==> src/rtl/gnn_mac_sched.sv <==
// gnn_mac_sched: time-multiplexed GNN node evaluator (4 features -> 4 hidden
// -> 2 outputs) built around one shared 5x5-bit signed multiply-accumulate.
// Layer 1 takes 16 cycles and layer 2 takes 8. The result is then held until
// the consumer accepts it.
//
// Ports:
//   clk, rst_n          clock, asynchronous active-low reset
//   w_we/w_addr/w_data  weight write port, honoured only in IDLE
//                       (0..15 -> w1[i][j] at i*4+j, 16..23 -> w2[j][k] at
//                       16+j*2+k, 24..31 ignored)
//   in_valid/in_ready   node input handshake; in_x packs x0..x3 (5-bit
//                       signed each, x0 in [4:0]); in_node is the tag
//   out_valid/out_ready result handshake; out0/out1 are 21-bit signed and
//                       out_node is the tag returned with them
//   busy                high while a node is being evaluated or held
//
// Build option: define GNN_RELU_EN to clamp hidden values at zero (ReLU).
module gnn_mac_sched (
    input  logic        clk,
    input  logic        rst_n,
    input  logic        w_we,
    input  logic [4:0]  w_addr,
    input  logic [4:0]  w_data,
    input  logic        in_valid,
    output logic        in_ready,
    input  logic [19:0] in_x,
    input  logic [1:0]  in_node,
    output logic        out_valid,
    input  logic        out_ready,
    output logic [20:0] out0,
    output logic [20:0] out1,
    output logic [1:0]  out_node,
    output logic        busy
);

    typedef enum logic [1:0] {IDLE, L1, L2, OUT} state_t;
    state_t state, state_nx;

    logic [4:0]  w1 [16];
    logic [4:0]  w2 [8];
    logic [4:0]  x  [4];
    logic [11:0] h  [4];
    logic [1:0]  node;
    logic [3:0]  cnt;
    logic [18:0] acc;

    logic [11:0] mac_a;
    logic [4:0]  mac_b;
    logic [16:0] prod;
    logic [18:0] sum;
    logic [11:0] h_new;

    always_ff @(posedge clk or negedge rst_n) begin
        if (!rst_n) state <= IDLE;
        else        state <= state_nx;
    end

    always_comb begin
        state_nx  = state;
        in_ready  = 1'b0;
        out_valid = 1'b0;
        busy      = 1'b0;
        case (state)
            IDLE: begin
                in_ready = 1'b1;
                if (in_valid) state_nx = L1;
            end
            L1: begin
                busy = 1'b1;
                if (cnt == 4'd15) state_nx = L2;
            end
            L2: begin
                busy = 1'b1;
                if (cnt[2:0] == 3'd7) state_nx = OUT;
            end
            OUT: begin
                busy      = 1'b1;
                out_valid = 1'b1;
                if (out_ready) state_nx = IDLE;
            end
            default: state_nx = IDLE;
        endcase
    end

    // Operand select for the shared MAC. L1: c = {j,i}, weight index i*4+j.
    // L2: c = {k,j}, weight index j*2+k.
    always_comb begin
        mac_a = '0;
        mac_b = '0;
        case (state)
            L1: begin
                mac_a = {{7{x[cnt[1:0]][4]}}, x[cnt[1:0]]};
                mac_b = w1[{cnt[1:0], cnt[3:2]}];
            end
            L2: begin
                mac_a = h[cnt[1:0]];
                mac_b = w2[{cnt[1:0], cnt[2]}];
            end
            default: ;
        endcase
    end

    // True products always fit in 17 bits, so truncating the 17x17 product is exact.
    assign prod = $signed({{5{mac_a[11]}}, mac_a}) * $signed({{12{mac_b[4]}}, mac_b});
    assign sum  = acc + {{2{prod[16]}}, prod};

    always_comb begin
`ifdef GNN_RELU_EN
        h_new = sum[18] ? '0 : sum[11:0];
`else
        h_new = sum[11:0];
`endif
    end

    always_ff @(posedge clk or negedge rst_n) begin
        if (!rst_n) begin
            w1       <= '{default: '0};
            w2       <= '{default: '0};
            x        <= '{default: '0};
            h        <= '{default: '0};
            node     <= '0;
            cnt      <= '0;
            acc      <= '0;
            out0     <= '0;
            out1     <= '0;
            out_node <= '0;
        end else begin
            if (state == IDLE && w_we) begin
                if (!w_addr[4])     w1[w_addr[3:0]] <= w_data;
                else if (!w_addr[3]) w2[w_addr[2:0]] <= w_data;
            end
            case (state)
                IDLE: begin
                    if (in_valid) begin
                        x[0] <= in_x[4:0];
                        x[1] <= in_x[9:5];
                        x[2] <= in_x[14:10];
                        x[3] <= in_x[19:15];
                        node <= in_node;
                        acc  <= '0;
                        cnt  <= '0;
                    end
                end
                L1: begin
                    // Wraps 15 -> 0, which is exactly the L2 start count.
                    cnt <= cnt + 4'd1;
                    if (cnt[1:0] == 2'd3) begin
                        h[cnt[3:2]] <= h_new;
                        acc         <= '0;
                    end else begin
                        acc <= sum;
                    end
                end
                L2: begin
                    cnt <= cnt + 4'd1;
                    if (cnt[1:0] == 2'd3) begin
                        if (cnt[2]) begin
                            out1     <= {{2{sum[18]}}, sum};
                            out_node <= node;
                        end else begin
                            out0 <= {{2{sum[18]}}, sum};
                        end
                        acc <= '0;
                    end else begin
                        acc <= sum;
                    end
                end
                default: ;
            endcase
        end
    end

endmodule

==> config.mk <==
export PLATFORM = ihp-sg13g2
export DESIGN_NAME = gnn_mac_sched
export DESIGN_NICKNAME = d
export VERILOG_FILES = /design/src/rtl/gnn_mac_sched.sv
export SDC_FILE = /design/constraint.sdc
export NUM_CORES = 1
export LEC_CHECK = 0
export ABC_AREA = 1
export BUFFER_PORTS_ARGS = -buffer_cell sg13g2_buf_2
export CAP_MARGIN = 20
export CELL_PAD_IN_SITES_DETAIL_PLACEMENT = 1
export CELL_PAD_IN_SITES_GLOBAL_PLACEMENT = 1
export CORE_ASPECT_RATIO = 1.4
export CORE_MARGIN = 25
export CORE_UTILIZATION = 44
export CTS_CLUSTER_DIAMETER = 200
export CTS_CLUSTER_SIZE = 6
export DETAILED_ROUTE_END_ITERATION = 7
export PLACE_DENSITY = 0.88
export SETUP_SLACK_MARGIN = 0.05
export SLEW_MARGIN = 20
export SYNTH_ARGS = -nofsm -noshare
export SYNTH_HDL_FRONTEND = slang
export SYNTH_SLANG_ARGS = --single-unit
==> constraint.sdc <==
create_clock -name clk -period 3.5 [get_ports clk]
set_clock_uncertainty 0.05 [all_clocks]
set_input_delay 0.7 -clock clk [delete_from_list [all_inputs] [get_ports clk]]
set_output_delay 0.7 -clock clk [all_outputs]
set_load 0.01 [all_outputs]
==> metrics, run 1 <==
failing checks=setup timing; Die Ht=339 um; CP max stage delay=0.25 ns; HP Class=reg2reg; DR iter-0 viols=1868; Synth-to-Final Area Change=28.8%; fin util=0.572; Finished Layout Cells=2399; Root Buffer Master=buf_16; busiest layer in global routing=Metal2; RSZ-0062 raised after global routing=yes; Setup WS pre-CTS=-0.660 ns; antenna-violating nets left=0; Worst Setup End Kind=register; Syn. warnings=1; Max-Cap Viols=0; synthesized flop and latch total=255; Cell Area, Synth=26300 um^2; Die ar.=86900 um^2; Detailed Routing Iterations Pass 1=5; Power Density=427 nW/um^2; antenna violations before repair=0; status=complete, but fails checks; clock sink count=255; Avg Inst Size Synth=14.8 um^2; drt wl/cell=40.2 um; CTS clk-pin slew, worst paths=0.02 ns; Ant. Diodes=0; core outline area=59200 um^2; hpwl dp=53700 um; Peak supply drop=5600 uV; WL final=96500 um; via count=17500; Avg Vias per Cell=7.30; worst skew pair latency=0.28 ns; Setup WS post-layout=-1.35 ns; DRC errors left=0; Achievable Freq=0.206 GHz; max_slew headroom=0.748; Total Routing Usage GR=0.127; Netlist cell types=34; Worst Max-Slew Pin Slew=0.633 ns; post-synthesis sequential area ratio=0.476; first-pass GRT wire length=126000 um; row count=76; Slew Viols, Final=0; cell with the most instances after synthesis=nand2_1; hold slack=0.240 ns; Post-Layout Inst Area=33800 um^2; I/O Pins=84; fraction of layout cells with a size suffix above 1=0.185; Synth Net Count=1808; dpl cells=2211; P_leak=1530 nW; CTS tree=built; Global Route Metal3 Usage=0.138; die width=256 um; Overall Power=14.4 mW; setup violators final=74; CTS buffer count=52; Max clock buf depth=3; ys flop type=dfrbpq_1; share of the synthesized area in the top cell type=0.476; number of H-tree levels=3; area post-placement=29600 um^2; WP data arrival=4.94 ns; Metal2 usage=0.365; startpoint types=register; area leader, netlist=dfrbpq_1; PortBufs=83; largest net degree at the start of global routing=9; CP Class=reg2reg; synth cell count leaders=nand2_1 (419), dfrbpq_1 (255), o21ai_1 (175), nor2_1 (166), a21oi_1 (146); max-fanout violation count=0; Crit Path Max Fanout=7; Hold Vio Cnt, Final=0; cell count after synthesis=1771; Tcrit/Tclk final=1.38; Worst path slowest cell=dfrbpq_2; Net count, final=2423; tap cells=0; cell repeated most along the worst path=nand2_2; total global routing overflow=0; gp weighted congestion=0.500; Crit path required time=3.59 ns; dominant cells by area after synthesis=dfrbpq_1 (48%), nand2_1 (12%), o21ai_1 (6.0%); vias in the first global route=15700; Starting Density=0.444; crit path time final=4.85 ns; Setup TNS=-58.86 ns; GRT Metal4 Usage=0.0299
-- cells in the final DEF (no fill, tap or decap), drive strengths merged, types with 38 or more instances in the layout --
| cell | count |
|---|---|
| dfrbpq | 255 |
| o21ai | 175 |
| nand2 | 481 |
| inv | 122 |
| xor2 | 56 |
| nor2 | 184 |
| a21oi | 157 |
| buf | 720 |
| xnor2 | 51 |
| nand3 | 64 |
| a22oi | 38 |
-- per-layer routing --
metal | share of wire | wire length (um)
Metal2 | 0.52 | 49900
Metal3 | 0.31 | 30000
Metal4 | 0.17 | 16600
Metal5 | 0.00045 | 43
-- area by class of cell --
cell class	count	area, um^2
sequential	255	12500
fill	4075	25300
multi-input combinational	1302	12300
clock buffer	67	2670
inverter	122	753
timing repair buffer	653	5610
-- critical path: cells and delay by family, from the launching register on --
| kind | cells | cell delay [ns] |
|---|---|---|
| XOR/XNOR | 7 | 1.12 |
| AND/OR/NAND/NOR | 30 | 2.04 |
| buffers and inverters | 14 | 1.18 |
| flip-flops | 1 | 0.25 |
| AO/OA/AOI/OAI | 1 | 0.10 |
-- flip-flops by register name (all words and copies together), names as in the netlist, 4 cells and up --
register	flops
x	20
w2	40
acc	19
cnt	4
out1	19
out0	19
h	48
w1	80
-- power by group --
| part | switching (mW) | internal [mW] | total (mW) |
|---|---|---|---|
| combinational | 3.19 | 2.01 | 5.20 |
| clock | 1.13 | 2.41 | 3.55 |
| sequential | 0.450 | 5.23 | 5.68 |
-- path summary, 6_finish.rpt --
| path | startpoint | endpoint | slack, ns | cells after the start |
|---|---|---|---|---|
| setup reg to reg | cnt[3]$_DFFE_PN0P_ | out0[13]$_DFFE_PN0P_ | -1.35 | 52 |
| hold / removal | w1[66]$_DFFE_PN0P_ | w1[66]$_DFFE_PN0P_ | 0.24 | 2 |
| hold reg to reg | w1[66]$_DFFE_PN0P_ | w1[66]$_DFFE_PN0P_ | 0.24 | 2 |
| min in group asynchronous | rst_n | w1[29]$_DFFE_PN0P_ | 0.81 | 2 |
| setup / recovery | cnt[3]$_DFFE_PN0P_ | out0[13]$_DFFE_PN0P_ | -1.35 | 52 |
| max in group asynchronous | rst_n | x[18]$_DFFE_PN0P_ | 1.67 | 6 |
-- kinds of logic after synthesis --
logic type,after synthesis,share of synthesized area
compound gates,378,0.137
xor+xnor,107,0.0592
buf+inv,214,0.0703
flops,255,0.476
mux,24,0.0166
simple gates,793,0.241
-- timing repair --
item                                    CTS  global route
endpoints found under the setup margin   63            77
setup buffers                            63            75
gates resized for setup                  62            69
pin swaps                                42            77
hold buffers                              0             0
Power figures use the tool's default switching activity.
==> inputs of run 2 (changes only) <==
==> constraint.sdc (replaced) <==
create_clock -name clk -period 4.4 [get_ports clk]
set_clock_uncertainty 0.05 [all_clocks]
set_input_delay 0.88 -clock clk [delete_from_list [all_inputs] [get_ports clk]]
set_output_delay 0.88 -clock clk [all_outputs]
set_load 0.01 [all_outputs]
==> run 2 against run 1 <==
Effect of this change: global-route usage shrank 2.8 points; clock power is 23% lower; die area did not move; critical path type unchanged; register-to-register slack improved by 1.3 ns; final cell count decreased by 13%; combinational power down 40%; maximum frequency up 8.6%; the flow still finishes with violations (setup timing).
==> metrics, run 2 (synthesis gave the netlist of run 1 again) <==
Hold Vio Cnt, Final=0; cell repeated most along the worst path=nand2_2; drt wl/cell=35.1 um; via count=14500; Detailed Routing Iterations Pass 1=4; Crit path required time=4.50 ns; Largest regs=w1 (80), h (48), w2 (40); DRC errors left=0; area post-placement=27200 um^2; Max clock buf depth=3; Peak supply drop=5690 uV; PortBufs=83; core outline area=59200 um^2; Net count, final=2123; Root Buffer Master=buf_16; WP data arrival=4.56 ns; Power Density=332 nW/um^2; most common cell after layout, fill and taps aside=nand2_1; Metal3 Wirelength=24600 um; Die Ht=339 um; Total Routing Usage GR=0.0987; Worst Setup End Kind=register; startpoint types=register; WL final=73300 um; Overall Power=10.3 mW; crit path time final=4.46 ns; reg-to-reg endpoint=acc[17]$_DFFE_PN0P_; hpwl dp=48100 um; largest net degree at the start of global routing=9; Worst Max-Slew Pin Slew=0.675 ns; Crit Path Max Fanout=8; multi-input logic area=12200 um^2; WL Metal4=7430 um; Slew Viols, Final=0; Max-Cap Viols=0; Finished Layout Cells=2090; Worst R2R Path Depth=47; antenna violations before repair=0; max-fanout violation count=0; number of H-tree levels=3; setup violators final=5; failing checks=setup timing; vias in the first global route=13400; Achievable Freq=0.224 GHz; Worst R2R Setup Slack=-0.06 ns; dpl cells=1934; max FFs per register=80; CP max stage delay=0.25 ns; CTS tree=built; FF+latch area=12500 um^2; fraction of layout cells with a size suffix above 1=0.173; Die ar.=86900 um^2; total global routing overflow=0; Synth-to-Final Area Change=18.5%; CTS clk-pin slew, worst paths=0.02 ns; gp weighted congestion=0.495; RSZ-0062 raised after global routing=yes; fillers=4037; Post-Layout Inst Area=31100 um^2; commonest cells after routing, fill and taps aside=nand2_1 (388), dfrbpq_1 (252), buf_1 (228); CP startpoint=cnt[3]$_DFFE_PN0P_; HP Class=reg2reg; Setup WS post-layout=-0.0609 ns; Avg Vias per Cell=6.92; Top reg by flops=w1; Ant. Diodes=0; r2r startpoint=cnt[3]$_DFFE_PN0P_; CP Class=reg2reg; Worst path slowest cell=dfrbpq_2; tap cells=0; status=complete, but fails checks; P_leak=1720 nW; Post-CTS Hold Buffers=0; Starting Density=0.444; max_slew headroom=0.731; row count=76; I/O Pins=84; Worst Setup EP=acc[17]$_DFFE_PN0P_; clock sink count=255; Tcrit/Tclk final=1.01; die width=256 um; antenna-violating nets left=0; worst skew pair latency=0.28 ns; CTS buffer count=52; DR iter-0 viols=1139; Metal2 WL=41200 um; first-pass GRT wire length=99900 um
## run 2: worst min path at each step
| stage | cells after the start | start | endpoint | slack, ns |
|---|---|---|---|---|
| 6_report | 2 | w1[24]$_DFFE_PN0P_ | w1[24]$_DFFE_PN0P_ | 0.24 |
| 5_1_grt | 2 | w1[35]$_DFFE_PN0P_ | w1[35]$_DFFE_PN0P_ | 0.26 |
| 4_1_cts | 2 | w2[22]$_DFFE_PN0P_ | w2[22]$_DFFE_PN0P_ | 0.24 |
| 3_5_place_dp | 2 | w2[22]$_DFFE_PN0P_ | w2[22]$_DFFE_PN0P_ | 0.23 |
| 3_3_place_gp | 2 | w2[2]$_DFFE_PN0P_ | w2[2]$_DFFE_PN0P_ | 0.23 |
| 2_1_floorplan | 2 | w2[12]$_DFFE_PN0P_ | w2[12]$_DFFE_PN0P_ | 0.22 |
## run 2: critical path: cells and delay by family, from the launching register on
family	cells	cell delay [ns]
and+or+nand+nor	31	2.06
buffers and inverters	7	0.72
xor gates and xnor gates	9	1.26
DFF	1	0.25
## run 2: repair_timing
action	in CTS	in global routing
pin swaps	15	65
setup endpoints to repair	9	15
setup buffers	21	79
cloned	0	0
gates resized for setup	18	95
## run 2: cell type report
type,instances,area share
flip-flops and latches,255,0.402
multi-input cells,1302,0.392
repair buffers,353,0.0986
clock buffers,58,0.0839
inverters,122,0.0236
## run 2: report_power, final
group | total [mW] | internal, mW | switching [mW]
sequential | 4.47 | 4.16 | 0.308
combinational | 3.11 | 1.12 | 1.99
clock | 2.75 | 1.90 | 0.851
total | 10.3 | 7.17 | 3.15
## run 2: per-layer routing
layer   share of wire  vias up  track usage
Metal4           0.10        4      0.00751
Metal5        0.00027        -            0
Metal2           0.56     7114        0.284
Metal1              -     6606            -
Metal3           0.34      746        0.120
## run 2: metrics by stage
step | setup TNS, ns | setup slack [ns] | hold slack, ns | util
floorplan | 0 | 0.902 | 0.216 | -
global placement | 0 | 0.176 | 0.226 | 0.459
detailed placement | -0.141 | -0.0497 | 0.231 | 0.459
CTS | 0 | 0.0548 | 0.238 | 0.508
global route | -2.76 | -0.307 | 0.255 | 0.526
finish | -0.135 | -0.0609 | 0.238 | 0.526
